`src/rtl/sdram_arb_pkg.sv`:
```
// rtl/sdram_arb_pkg.sv - shared types and sizing helpers for the SDRAM host-port arbiter
package sdram_arb_pkg;

   typedef enum logic {
      IDLE = 1'b0,
      BUSY = 1'b1
   } arb_state_t;

   localparam int DATA_BITS = 16;

   // Index width for a port number; never below one bit so 2-port builds still have a select line.
   function automatic int port_idx_w(input int num_ports);
      return (num_ports > 2) ? $clog2(num_ports) : 1;
   endfunction

   function automatic int addr_lsb(input int port, input int addr_bits);
      return port * addr_bits;
   endfunction

   function automatic int data_lsb(input int port);
      return port * DATA_BITS;
   endfunction

endpackage

```
`src/rtl/rr_arbiter.sv`:
```
// rtl/rr_arbiter.sv - combinational picker: first pending port at or after the pointer, wrapping
module rr_arbiter
   import sdram_arb_pkg::*;
#(
   parameter int NUM_PORTS = 3,
   parameter int IDX_W     = port_idx_w(NUM_PORTS)
) (
   input  logic [NUM_PORTS-1:0] pending,
   input  logic [IDX_W-1:0]     ptr,
   output logic                 any_valid,
   output logic [IDX_W-1:0]     index
);

   logic [IDX_W:0]   cand;
   logic [IDX_W-1:0] cand_idx;

   // Scan from the farthest offset down so the nearest pending port is the last write and wins.
   always_comb begin
      any_valid = 1'b0;
      index     = '0;
      cand      = '0;
      cand_idx  = '0;
      for (int k = NUM_PORTS - 1; k >= 0; k--) begin
         cand = {1'b0, ptr} + (IDX_W + 1)'(k);
         if (cand >= (IDX_W + 1)'(NUM_PORTS)) begin
            cand = cand - (IDX_W + 1)'(NUM_PORTS);
         end
         cand_idx = cand[IDX_W-1:0];
         if (pending[cand_idx]) begin
            any_valid = 1'b1;
            index     = cand_idx;
         end
      end
   end

endmodule

```
`src/rtl/sdram_arbiter.sv`:
```
// rtl/sdram_arbiter.sv - round-robin sharing of one SDRAM controller host port over toggle handshakes
module sdram_arbiter
   import sdram_arb_pkg::*;
#(
   parameter int NUM_PORTS = 3,
   parameter int ADDR_BITS = 22
) (
   input  logic                           clk,
   input  logic                           reset,
   input  logic [NUM_PORTS-1:0]           up_req,
   input  logic [NUM_PORTS-1:0]           up_we,
   input  logic [NUM_PORTS*ADDR_BITS-1:0] up_address,
   input  logic [NUM_PORTS*DATA_BITS-1:0] up_data_write,
   input  logic [NUM_PORTS-1:0]           up_refresh,
   output logic [NUM_PORTS-1:0]           up_ack,
   output logic [NUM_PORTS*DATA_BITS-1:0] up_data_read,
   output logic                           dn_req,
   output logic                           dn_we,
   output logic [ADDR_BITS-1:0]           dn_address,
   output logic [DATA_BITS-1:0]           dn_data_write,
   output logic                           dn_refresh,
   input  logic                           dn_ack,
   input  logic [DATA_BITS-1:0]           dn_data_read
);

   localparam int IDX_W = port_idx_w(NUM_PORTS);

   arb_state_t           state;
   arb_state_t           next_state;
   logic [IDX_W-1:0]     rr_ptr;
   logic [IDX_W-1:0]     grant;
   logic [IDX_W-1:0]     pick;
   logic                 any_valid;
   logic                 launch;
   logic                 complete;
   logic [NUM_PORTS-1:0] pending;

   logic [ADDR_BITS-1:0] addr_arr  [NUM_PORTS];
   logic [DATA_BITS-1:0] wdata_arr [NUM_PORTS];
   logic [DATA_BITS-1:0] rdata_arr [NUM_PORTS];

   assign pending = up_req ^ up_ack;

   for (genvar i = 0; i < NUM_PORTS; i++) begin : g_port
      assign addr_arr[i]  = up_address[addr_lsb(i, ADDR_BITS) +: ADDR_BITS];
      assign wdata_arr[i] = up_data_write[data_lsb(i) +: DATA_BITS];
      assign up_data_read[data_lsb(i) +: DATA_BITS] = rdata_arr[i];
   end

   rr_arbiter #(
      .NUM_PORTS (NUM_PORTS),
      .IDX_W     (IDX_W)
   ) u_rr (
      .pending   (pending),
      .ptr       (rr_ptr),
      .any_valid (any_valid),
      .index     (pick)
   );

   always_ff @(posedge clk or posedge reset) begin
      if (reset) begin
         state <= IDLE;
      end else begin
         state <= next_state;
      end
   end

   always_comb begin
      next_state = state;
      launch     = 1'b0;
      complete   = 1'b0;
      case (state)
         IDLE: begin
            if (any_valid) begin
               launch     = 1'b1;
               next_state = BUSY;
            end
         end
         BUSY: begin
            if (dn_ack == dn_req) begin
               complete   = 1'b1;
               next_state = IDLE;
            end
         end
         default: next_state = IDLE;
      endcase
   end

   // Downstream fields only move on launch so the controller sees them stable for the whole transaction.
   always_ff @(posedge clk or posedge reset) begin
      if (reset) begin
         grant         <= '0;
         rr_ptr        <= '0;
         dn_req        <= 1'b0;
         dn_we         <= 1'b0;
         dn_address    <= '0;
         dn_data_write <= '0;
         dn_refresh    <= 1'b0;
         up_ack        <= '0;
         for (int i = 0; i < NUM_PORTS; i++) begin
            rdata_arr[i] <= '0;
         end
      end else begin
         dn_refresh <= |up_refresh;
         if (launch) begin
            grant         <= pick;
            dn_we         <= up_we[pick];
            dn_address    <= addr_arr[pick];
            dn_data_write <= wdata_arr[pick];
            dn_req        <= ~dn_req;
         end
         if (complete) begin
            if (!dn_we) begin
               rdata_arr[grant] <= dn_data_read;
            end
            up_ack[grant] <= ~up_ack[grant];
            rr_ptr        <= (grant == IDX_W'(NUM_PORTS - 1)) ? '0 : grant + 1'b1;
         end
      end
   end

endmodule

```
`config.mk`:
```
export PLATFORM = ihp-sg13g2
export DESIGN_NAME = sdram_arbiter
export DESIGN_NICKNAME = d
export VERILOG_FILES = /design/src/rtl/sdram_arb_pkg.sv /design/src/rtl/rr_arbiter.sv /design/src/rtl/sdram_arbiter.sv
export SDC_FILE = /design/constraint.sdc
export NUM_CORES = 1
export LEC_CHECK = 0
export BUFFER_PORTS_ARGS = -buffer_cell sg13g2_buf_2
export CAP_MARGIN = 20
export CELL_PAD_IN_SITES_DETAIL_PLACEMENT = 2
export CELL_PAD_IN_SITES_GLOBAL_PLACEMENT = 2
export CORE_MARGIN = 24
export CORE_UTILIZATION = 31
export DETAILED_ROUTE_END_ITERATION = 6
export PLACE_DENSITY_LB_ADDON = 0.1
export SETUP_SLACK_MARGIN = 0.15
export SLEW_MARGIN = 30
export SYNTH_ARGS = -nofsm -noshare
export SYNTH_HDL_FRONTEND = slang
export SYNTH_HIERARCHICAL = 1
export SYNTH_SLANG_ARGS = --single-unit
```
`constraint.sdc`:
```
create_clock -name clk -period 2.7 [get_ports clk]
set_clock_uncertainty 0.15 [all_clocks]
set_input_delay 0 -clock clk [delete_from_list [all_inputs] [get_ports clk]]
set_output_delay 0 -clock clk [all_outputs]
set_load 0.1 [all_outputs]
```
==> results.md, run 1 <==
- Outcome: finished with violations
- Failing checks: fanout limit
- Max_slew headroom: 85.4%
- Tcrit/Tclk final: slightly above 80%
- Tmin final: 2.23 ns
- Root Driver: buf_8
- Syn Inst Count: 410
- Max-fanout violation count: 1
- CP Class: flip-flop to flip-flop
- Max Fclk: 449 MHz
- First-pass GRT wire length: 39900 um
- Routed vias/inst: 5.43
- Distinct cells, synth: 21
- Initial antenna violation count: 0
- # diodes: 0
- Routed wire length: 27500 um
- Final slew viol count: 0
- Startpoint class of the critical path: flip-flop
- Final hold viol count: 0
- Worst skew pair latency: roughly 0.30 ns
- Pre-CTS WS: 0.625 ns
- # DRC: 0
- Core Area: 0.0261 mm2
- Top post-synthesis cells by area: dfrbpq_1 (56%), mux2_1 (20%), a22oi_1 (5.0%)
- Mapped Nets: 552
- Synth cell count leaders: dfrbpq_1 (97), mux2_1 (91), inv_1 (42), nand2b_1 (42), a21oi_1 (41)
- Seq/Total Area, Yosys: 56.4%
- Crit path DAT: 2.25 ns
- TritonCTS Sinks: 97
- CTS clock-pin slew for the worst setup and hold paths: 0.03 ns
- Die height: roughly 210 um
- Total iterations of the first detailed-routing run: 4
- Mean post-synth cell area: between 20 and 25 um2
- Worst setup EP type: flip-flop
- IO buf count: between 200 and 250
- CTS tree: built
- Maxcap violations: 0
- RD Place Congestion: between 0.5 and 0.6
- Yosys warns: 4
- Ys flop type: dfrbpq_1
- Hold Crit Class: input pin to flip-flop
- Wirelength per Cell: 34.6 um
- Ratio of cells with drive above 1 in the final layout: 32.0%
- Top-count cell post-synth: dfrbpq_1
- CP required: 2.73 ns
- Post-Syn Area: 0.00843 mm2
- Setup TNS: 0 ns
- Seq. cell area: 0.00475 mm2
- Post-synth top area cell: dfrbpq_1
- Final HPWL DP: 21300 um
- GRT Overall Usage: 8.07%
- Final ANT Viol Nets: 0
- Total CTS buffers: 17
- Post-route setup slack: 0.474 ns
- P&R area growth vs syn: 55.1%
- Multi-input logic area: roughly 0.0031 mm2
- Clock buffer depth: 2
- RSZ-0062 raised after global routing: no
- Die width: 213 um
- Largest net degree at the start of global routing: 17
- Synth Register Bits: 97
- Final net count: 925
- Slew @ Worst Pin: approximately 0.37 ns
- Fill count: around 1.6k
- Gr ovfl total: 0
- Peak supply drop: ~9000 uV
- Final setup viols: 0
- Via count: 4324
- Pwr Density: between 700 and 800 mW/mm2
- Static Leak: 913 nW
- Vias in the first global route: 5019
- H-tree depth: 4
- I/O pin cnt: 234
- Crit-path max FO: 8
- Top cell type's share of synthesized area: 56.4%
- Initial Util: 32.3%
- DRT iter0 DRCs: 164
- Hold WS: between 0.08 and 0.09 ns
- Row Count: 42
- Number of well taps: 0
- Die area: ~0.045 mm2
per-layer routing:
layer	global-route usage, %	wire length (um)
Metal2	20.1	14800
Metal3	12.8	12200
Metal4	0.242	472
Metal5	0	37
flip-flops by register name, summed over array words and instances (netlist names):
register	flops
dn_we	1
up_ack	3
state	1
dn_data_write	16
rr_ptr	2
grant	2
up_data_read	48
dn_address	22
dn_refresh	1
dn_req	1
per-stage QoR:
| stage | instances | util, % | power [W] | instance area [um2] |
|---|---|---|---|---|
| 3_3_place_gp | 664 | 40.6 | 0.00782 | 10600 |
| 6_report | 796 | 50.0 | 0.00986 | 13100 |
| 2_1_floorplan | 410 | - | 0.00685 | 8430 |
| 4_1_cts | 796 | 50.0 | 0.00990 | 13100 |
| 3_5_place_dp | 664 | 40.6 | 0.00790 | 10600 |
| 5_1_grt | 796 | 50.0 | 0.0103 | 13100 |
worst max-delay path, stage by stage, from the launching register on:
cell           delay (ns)
dfrbpq_1             0.21
xor2_1               0.19
o21ai_1              0.11
a21oi_2              0.22
buf_1                0.25
buf_1                0.26
mux2_1               0.21
nand2b_1             0.04
a22oi_1              0.06
dlygate4sd3_1        0.40
report_power, final:
part	switching, W	total (W)	internal [W]
Sequential	0.000262	0.00320	0.00293
Clock	0.000458	0.00136	0.000904
Combinational	0.00344	0.00531	0.00186
cell families (layout without fill, tap and decap cells):
kind of cell    Yosys count  count (layout)  synth area share, %
compound gates           84              84                 9.97
flops                    97              97                 56.4
mux                      91              91                 19.6
buf+inv                  72             458                 6.41
xor+xnor                  8               8                 1.38
simple gates             58              58                 6.30
cell type report:
class	count	share of cell area, %
Clock inverter	15	0.624
Sequential cell	97	36.3
Timing Repair Buffer	384	31.5
Clock buffer	17	5.73
Multi-Input combinational cell	241	24.1
Inverter	42	1.75
worst paths after layout:
check                                                to  cells past startpoint  slack, ns                   from
min reg2reg                       up_ack[1]$_DFFE_PP0P_                      1       0.15  up_ack[1]$_DFFE_PP0P_
max reg2reg                   dn_address[4]$_DFFE_PP0P_                      9       0.47  up_ack[1]$_DFFE_PP0P_
max                           dn_address[4]$_DFFE_PP0P_                      9       0.47  up_ack[1]$_DFFE_PP0P_
min                                dn_refresh$_DFF_PP0_                      3       0.08          up_refresh[0]
max in group asynchronous  up_data_read[44]$_DFFE_PP0P_                      7       1.32                  reset
min in group asynchronous  up_data_read[24]$_DFFE_PP0P_                      3       0.29                  reset
cells in the final DEF (no fill, tap or decap), drive strengths merged:
cell type,synthesis,final
buf,30,301
dlygate4sd3,0,100
dfrbpq,97,97
mux2,91,91
inv,42,57
nand2b,42,42
a21oi,42,42
a22oi,39,39
xnor2,5,5
nand3,5,5
nor2b,5,5
xor2,3,3
nor2,2,2
or3,2,2
o21ai,2,2
and3,1,1
nand2,1,1
a21o,1,1
repair_timing:
item	4_1_cts	5_1_grt
hold endpoints to repair	93	0
gates resized for setup	0	2
hold buffers	100	0
endpoints found under the setup margin	0	11
setup buffers	0	0
No activity file was read; power rests on OpenSTA's default activity.
==> run 2: changes to the inputs <==
CORE_UTILIZATION = 28   (was 31)
clock period = 1.8 ns   (was 2.7 ns; I/O delays follow)
==> run 2 against run 1 <==
Compared with the run above: the flow still finishes with violations (fanout limit); core utilization shrank 2.7 points; critical endpoint is now dn_address[7]$_DFFE_PP0P_; cell count grew 7.4%; worst hold slack lost 0.056 ns.
==> results.md, run 2 (same netlist as run 1, synthesis figures left out) <==
- Maxcap violations: 0 (unchanged)
- Multi-input logic area: 0.00316 mm2 (was 0.00315 mm2)
- Crit-path slowest cell: dfrbpq_2 (was dlygate4sd3_1)
- Commonest non-fill, non-tap cell in the layout: buf_2 (unchanged)
- Routed vias/inst: 5.46 (was 5.43)
- Seq. cell area: 0.00476 mm2 (was 0.00475 mm2)
- DRT iter0 DRCs: 157 (was 164)
- TritonCTS Sinks: 97 (unchanged)
- R2R setup slack: 0.23 ns (was 0.47 ns)
- Max_slew headroom: 87.7% (was 85.4%)
- RSZ-0062 raised after global routing: yes (was no)
- IO buf count: 233 (unchanged)
- Final hold viol count: 0 (unchanged)
- Total CTS buffers: 17 (unchanged)
- Final setup viols: 0 (unchanged)
- Power share of the clock group: 14.3% (was 13.8%)
- Outcome: finished with violations (unchanged)
- Crit. Startpoint: up_ack[0]$_DFFE_PP0P_ (was up_ack[1]$_DFFE_PP0P_)
- Final slew viol count: 0 (unchanged)
- Crit-path max FO: 7 (was 8)
- Final net count: 984 (was 925)
- Switching share of power: 43.8% (was 42.2%)
- Number of well taps: 0 (unchanged)
- Vias in the first global route: 5397 (was 5019)
- Slew @ Worst Pin: 0.308 ns (was 0.366 ns)
- Crit path DAT: 1.58 ns (was 2.25 ns)
- Tcrit/Tclk final: 87.0% (was 82.4%)
- Ratio of cells with drive above 1 in the final layout: 32.2% (was 32.0%)
- Pwr Density: 1020 mW/mm2 (was 754 mW/mm2)
- CP Class: flip-flop to flip-flop (unchanged)
- Worst Setup EP: dn_address[7]$_DFFE_PP0P_ (was dn_address[4]$_DFFE_PP0P_)
- # DRC: 0 (unchanged)
- Max Fclk: 639 MHz (was 449 MHz)
- CTS clock-pin slew for the worst setup and hold paths: 0.03 ns (about the same)
- Metal2 Use GR: 21.2% (was 20.1%)
- CP dominant cell by count: buf_1 (unchanged)
- Largest net degree at the start of global routing: 17 (unchanged)
- I/O pin cnt: 234 (unchanged)
- R2R depth: 8 (was 9)
- Crit-path cells: xor2_1, a21o_1, a21oi_2, buf_1, buf_1, buf_1, nand2b_1, a22oi_1 (was xor2_1, o21ai_1, a21oi_2, buf_1, buf_1, mux2_1, nand2b_1, a22oi_1, dlygate4sd3_1)
- First-pass GRT wire length: 44300 um (was 39900 um)
- Core Area: 0.0295 mm2 (was 0.0261 mm2)
- Worst skew pair latency: 0.30 ns (about the same)
- Root Driver: buf_8 (unchanged)
- Metal4 usage: 0% (was 0.242%)
- Sequential Power Share: 33.6% (was 32.4%)
- Total iterations of the first detailed-routing run: 4 (unchanged)
- H-tree depth: 4 (unchanged)
- Initial Util: 28.6% (was 32.3%)
- Post-layout util: 47.3% (was 50.0%)
- Fill count: 1838 (was 1602)
- RD Place Congestion: 0.590 (was 0.594)
- Peak supply drop: 8890 uV (was 9090 uV)
- R2r endpoint: dn_address[7]$_DFFE_PP0P_ (was dn_address[4]$_DFFE_PP0P_)
- Final ANT Viol Nets: 0 (unchanged)
- Wirelength per Cell: 35.9 um (was 34.6 um)
- P&R area growth vs syn: 65.3% (was 55.1%)
- GRT Overall Usage: 8.27% (was 8.07%)
- Setup TNS: 0 ns (unchanged)
- Metal3 usage: 12.8% (about the same)
- # diodes: 0 (unchanged)
- Final HPWL DP: 21300 um (about the same)
- Max-fanout violation count: 1 (unchanged)
- Total power: 0.0143 W (was 0.00986 W)
- CP required: 1.81 ns (was 2.73 ns)
- Net Sw Power: 0.00625 W (was 0.00416 W)
- Tmin final: 1.57 ns (was 2.23 ns)
- Worst setup EP type: flip-flop (unchanged)
- Placed inst area: 0.0108 mm2 (was 0.0106 mm2)
- Via count: 4668 (was 4324)
- CTS tree: built (unchanged)
- Gr ovfl total: 0 (unchanged)
- Initial antenna violation count: 0 (unchanged)
- Max reg flops: 48 (unchanged)
- Row Count: 45 (was 42)
- Clock buffer depth: 2 (unchanged)
- Die height: 222 um (was 213 um)
- Die area: 0.0491 mm2 (was 0.0453 mm2)
- Hold Crit Class: input pin to flip-flop (unchanged)
- Failing checks: fanout limit (unchanged)
- Routed wire length: 30700 um (was 27500 um)
- Logic pwr share: 52.2% (was 53.8%)
- Most frequent cells in the layout: buf_2 (243), dlygate4sd3_1 (138), dfrbpq_1 (94) (was buf_2 (235), dlygate4sd3_1 (100), dfrbpq_1 (97))
- Worst reg2reg path startpoint: up_ack[0]$_DFFE_PP0P_ (was up_ack[1]$_DFFE_PP0P_)
- Startpoint class of the critical path: flip-flop (unchanged)
- GR peak layer: Metal2 (unchanged)
- Largest stage delay on the critical path: 0.20 ns (was 0.40 ns)
- Depth of the worst hold-timing path: 5 (was 3)
- Die width: 222 um (was 213 um)
- Int Pwr: 0.00803 W (was 0.00570 W)
- Post-route cell area: 0.0139 mm2 (was 0.0131 mm2)
- Static Leak: 1080 nW (was 913 nW)
-- run 2: worst min path at each step --
stage / slack [ns] / startpoint / endpoint
floorplan: -0.04 / up_refresh[2] / dn_refresh$_DFF_PP0_
global placement: 0.02 / up_refresh[2] / dn_refresh$_DFF_PP0_
detailed placement: 0.02 / up_refresh[2] / dn_refresh$_DFF_PP0_
CTS: 0.006 / up_req[0] / state$_DFF_PP0_
global route: 0.06 / up_refresh[1] / dn_refresh$_DFF_PP0_
finish: 0.03 / up_req[0] / state$_DFF_PP0_
-- run 2: through the flow --
stage	hold slack (ns)	std cells	setup WS, ns
final	0.0283	855	0.234
after global routing	0.0562	855	0.130
after CTS	0.00617	851	0.163
after detailed placement	0.0235	681	0.171
after global placement	0.0214	680	0.230
after floorplan	-0.0410	410	0.219
-- run 2: layout make-up --
class	count	area share, %
flip-flops and latches	97	34.1
clock inverters	15	0.586
inverters	42	1.65
clock buffers	17	5.37
repair buffers	443	35.6
multi-input cells	241	22.6
-- run 2: power by group through the flow --
stage	clock network [W]	logic, W	registers, W
2_1_floorplan	0	0.00216	0.00810
3_3_place_gp	0	0.00711	0.00479
3_5_place_dp	0	0.00719	0.00482
4_1_cts	0.00209	0.00738	0.00480
5_1_grt	0.00217	0.00786	0.00490
6_report	0.00204	0.00745	0.00480
-- run 2: critical path: cells and delay by family, from the launching register on --
| kind | cells | cell delay [ns] |
|---|---|---|
| AND/OR/NAND/NOR | 1 | 0.12 |
| XOR/XNOR | 1 | 0.17 |
| flip-flops | 1 | 0.20 |
| buffers and inverters | 3 | 0.42 |
| AO/OA/AOI/OAI | 3 | 0.37 |
-- run 2: metal layers --
metal   up-vias  routed length, um
Metal5        -                  0
Metal4        0                269
Metal3       38              13200
Metal2     2255              17100
Metal1     2375                  -
-- run 2: repair_timing --
action / in CTS / in global routing
hold buffers: 138 / 0
hold endpoints to repair: 106 / 0
resized for setup: 0 / 7
setup buffers: 0 / 4
endpoints found under the setup margin: 0 / 28
==> run 3: changes to the inputs <==
CORE_UTILIZATION = 34   (was 28)
clock period = 1.88 ns   (was 1.8 ns; I/O delays follow)
==> run 3 against run 2 <==
Compared with the run above: sequential share of layout area increased by 0.32 points; the run ends with hold timing, fanout limit unresolved; clock power down 3%; non-clock buffer count decreased by 16; global-route usage is 1.7 points higher; die area shrank 14%; clock-buffer cell count unchanged; worst setup slack better by 0.046 ns; design area fell by 0.96%; via count up 0.64%; register-to-register slack gained 0.05 ns; wire length up 4.3%; highest routed layer unchanged.
==> results.md, run 3 (same netlist as run 1, synthesis figures left out) <==
- Final net count: 968 (was 984)
- Vias in the first global route: 5369 (was 5397)
- Core Area: 0.0244 mm2 (was 0.0295 mm2)
- Initial antenna violation count: 0 (unchanged)
- Slew @ Worst Pin: 0.283 ns (was 0.308 ns)
- Max_slew headroom: 88.7% (was 87.7%)
- Largest net degree at the start of global routing: 17 (unchanged)
- Peak supply drop: 13100 uV (was 8890 uV)
- Commonest non-fill, non-tap cell in the layout: buf_2 (unchanged)
- Worst setup EP type: flip-flop (unchanged)
- Ratio of cells with drive above 1 in the final layout: 32.4% (was 32.2%)
- CTS clock-pin slew for the worst setup and hold paths: 0.03 ns (about the same)
- TritonCTS Sinks: 97 (unchanged)
- Die area: 0.0422 mm2 (was 0.0491 mm2)
- Tmin final: 1.60 ns (was 1.57 ns)
- Final hold viol count: 1 (was 0)
- Tcrit/Tclk final: 85.1% (was 87.0%)
- Wirelength per Cell: 38.1 um (was 35.9 um)
- Multi-input logic area: 0.00315 mm2 (was 0.00316 mm2)
- Total CTS buffers: 17 (unchanged)
- # diodes: 0 (unchanged)
- # DRC: 0 (unchanged)
- Setup TNS: 0 ns (unchanged)
- Die width: 205 um (was 222 um)
- Total iterations of the first detailed-routing run: 4 (unchanged)
- Hold WS: -0.0138 ns (was 0.0283 ns)
- Via count: 4698 (was 4668)
- Clock buffer depth: 2 (unchanged)
- CTS tree: built (unchanged)
- Final HPWL DP: 21000 um (was 21300 um)
- Row Count: 41 (was 45)
- Die height: 205 um (was 222 um)
- I/O pin cnt: 234 (unchanged)
- DRT iter0 DRCs: 213 (was 157)
- Maxcap violations: 0 (unchanged)
- Final ANT Viol Nets: 0 (unchanged)
- Outcome: finished with violations (unchanged)
- Crit-path max FO: 8 (was 7)
- Final slew viol count: 0 (unchanged)
- Fill count: 1415 (was 1838)
- Root Driver: buf_8 (unchanged)
- Gr ovfl total: 0 (unchanged)
- Final setup viols: 0 (unchanged)
- Number of well taps: 0 (unchanged)
- CP Class: flip-flop to flip-flop (unchanged)
- Largest stage delay on the critical path: 0.20 ns (about the same)
- Max Fclk: 625 MHz (was 639 MHz)
- Most frequent cells in the layout: buf_2 (244), dlygate4sd3_1 (137), dfrbpq_1 (95) (was buf_2 (243), dlygate4sd3_1 (138), dfrbpq_1 (94))
- Seq. cell area: 0.00476 mm2 (about the same)
- H-tree depth: 4 (unchanged)
- Crit path DAT: 1.61 ns (was 1.58 ns)
- Post-layout util: 56.6% (was 47.3%)
- Initial Util: 34.6% (was 28.6%)
- Pwr Density: 998 mW/mm2 (was 1020 mW/mm2)
- Static Leak: 783 nW (was 1080 nW)
- RD Place Congestion: 0.591 (was 0.590)
- Crit-path slowest cell: dfrbpq_2 (unchanged)
- Post-CTS setup buffers: 0 (unchanged)
- Routed wire length: 32000 um (was 30700 um)
- IO buf count: 233 (unchanged)
- Total power: 0.0138 W (was 0.0143 W)
- First-pass GRT wire length: 45800 um (was 44300 um)
- Routed vias/inst: 5.60 (was 5.46)
- CP required: 1.89 ns (was 1.81 ns)
- Hold Crit Class: input pin to flip-flop (unchanged)
- Startpoint class of the critical path: flip-flop (unchanged)
- Crit-path cells: xor2_1, inv_1, o21ai_1, a21oi_2, buf_4, buf_8, buf_2, mux2_1, nand2b_1, a22oi_1 (was xor2_1, a21o_1, a21oi_2, buf_1, buf_1, buf_1, nand2b_1, a22oi_1)
- P&R area growth vs syn: 63.7% (was 65.3%)
- GRT Overall Usage: 9.96% (was 8.27%)
- Max reg flops: 48 (unchanged)
- Failing checks: hold timing, fanout limit (was fanout limit)
- RSZ-0062 raised after global routing: no (was yes)
- Max-fanout violation count: 1 (unchanged)
- Worst skew pair latency: 0.29 ns (was 0.30 ns)
-- run 3: changes by cell type in the layout (fill, tap and decap cells not counted), sizes merged --
| cell | before | now |
|---|---|---|
| buf | 322 | 307 |
| dlygate4sd3 | 138 | 137 |
-- run 3: metal layers --
layer,part of all wire [%],track usage [%],wire length (um)
Metal2,57,26.2,18100
Metal5,0,0,0
Metal4,2.1,0.367,662
Metal3,41,14.6,13200
-- run 3: path summary, 6_finish.rpt --
kind,start,end,slack [ns],cells after the start
max,up_ack[2]$_DFFE_PP0P_,dn_address[7]$_DFFE_PP0P_,0.28,10
min,up_req[1],grant[0]$_DFFE_PP0P_,-0.01,5
max reg2reg,up_ack[2]$_DFFE_PP0P_,dn_address[7]$_DFFE_PP0P_,0.28,10
min reg2reg,dn_address[16]$_DFFE_PP0P_,dn_address[16]$_DFFE_PP0P_,0.15,2
max in group asynchronous,reset,dn_address[16]$_DFFE_PP0P_,0.84,5
min in group asynchronous,reset,up_data_read[5]$_DFFE_PP0P_,0.17,3
-- run 3: final cells by class --
class | count | share of cell area, %
Clock buffer | 17 | 5.43
Clock inverter | 15 | 0.591
Inverter | 42 | 1.67
Multi-Input combinational cell | 241 | 22.8
Sequential cell | 97 | 34.4
Timing Repair Buffer | 427 | 35.0
-- run 3: power breakdown --
| part | total [W] | switching (W) | internal (W) |
|---|---|---|---|
| combinational | 0.00719 | 0.00505 | 0.00214 |
| sequential | 0.00461 | 0.000400 | 0.00421 |
| clock | 0.00198 | 0.000677 | 0.00130 |
-- run 3: what timing repair did --
item                       4_1_cts  5_1_grt
hold endpoints to repair        91        0
hold buffers                   137        0
setup endpoints to repair        0       24
gates resized for setup          0       10
-- run 3: critical path, delay by kind of cell, from the launching register on --
kind,cells,cell delay (ns)
compound gates,3,0.33
xor+xnor,1,0.12
buf+inv,4,0.42
flops,1,0.20
mux,1,0.16
simple gates,1,0.08
-- run 3: through the flow --
step,setup slack [ns],instances,cell area (um2)
after floorplan,0.151,410,8440
after global placement,0.295,670,10700
after detailed placement,0.249,670,10700
after CTS,0.247,839,13800
after global routing,0.157,839,13800
final,0.281,839,13800
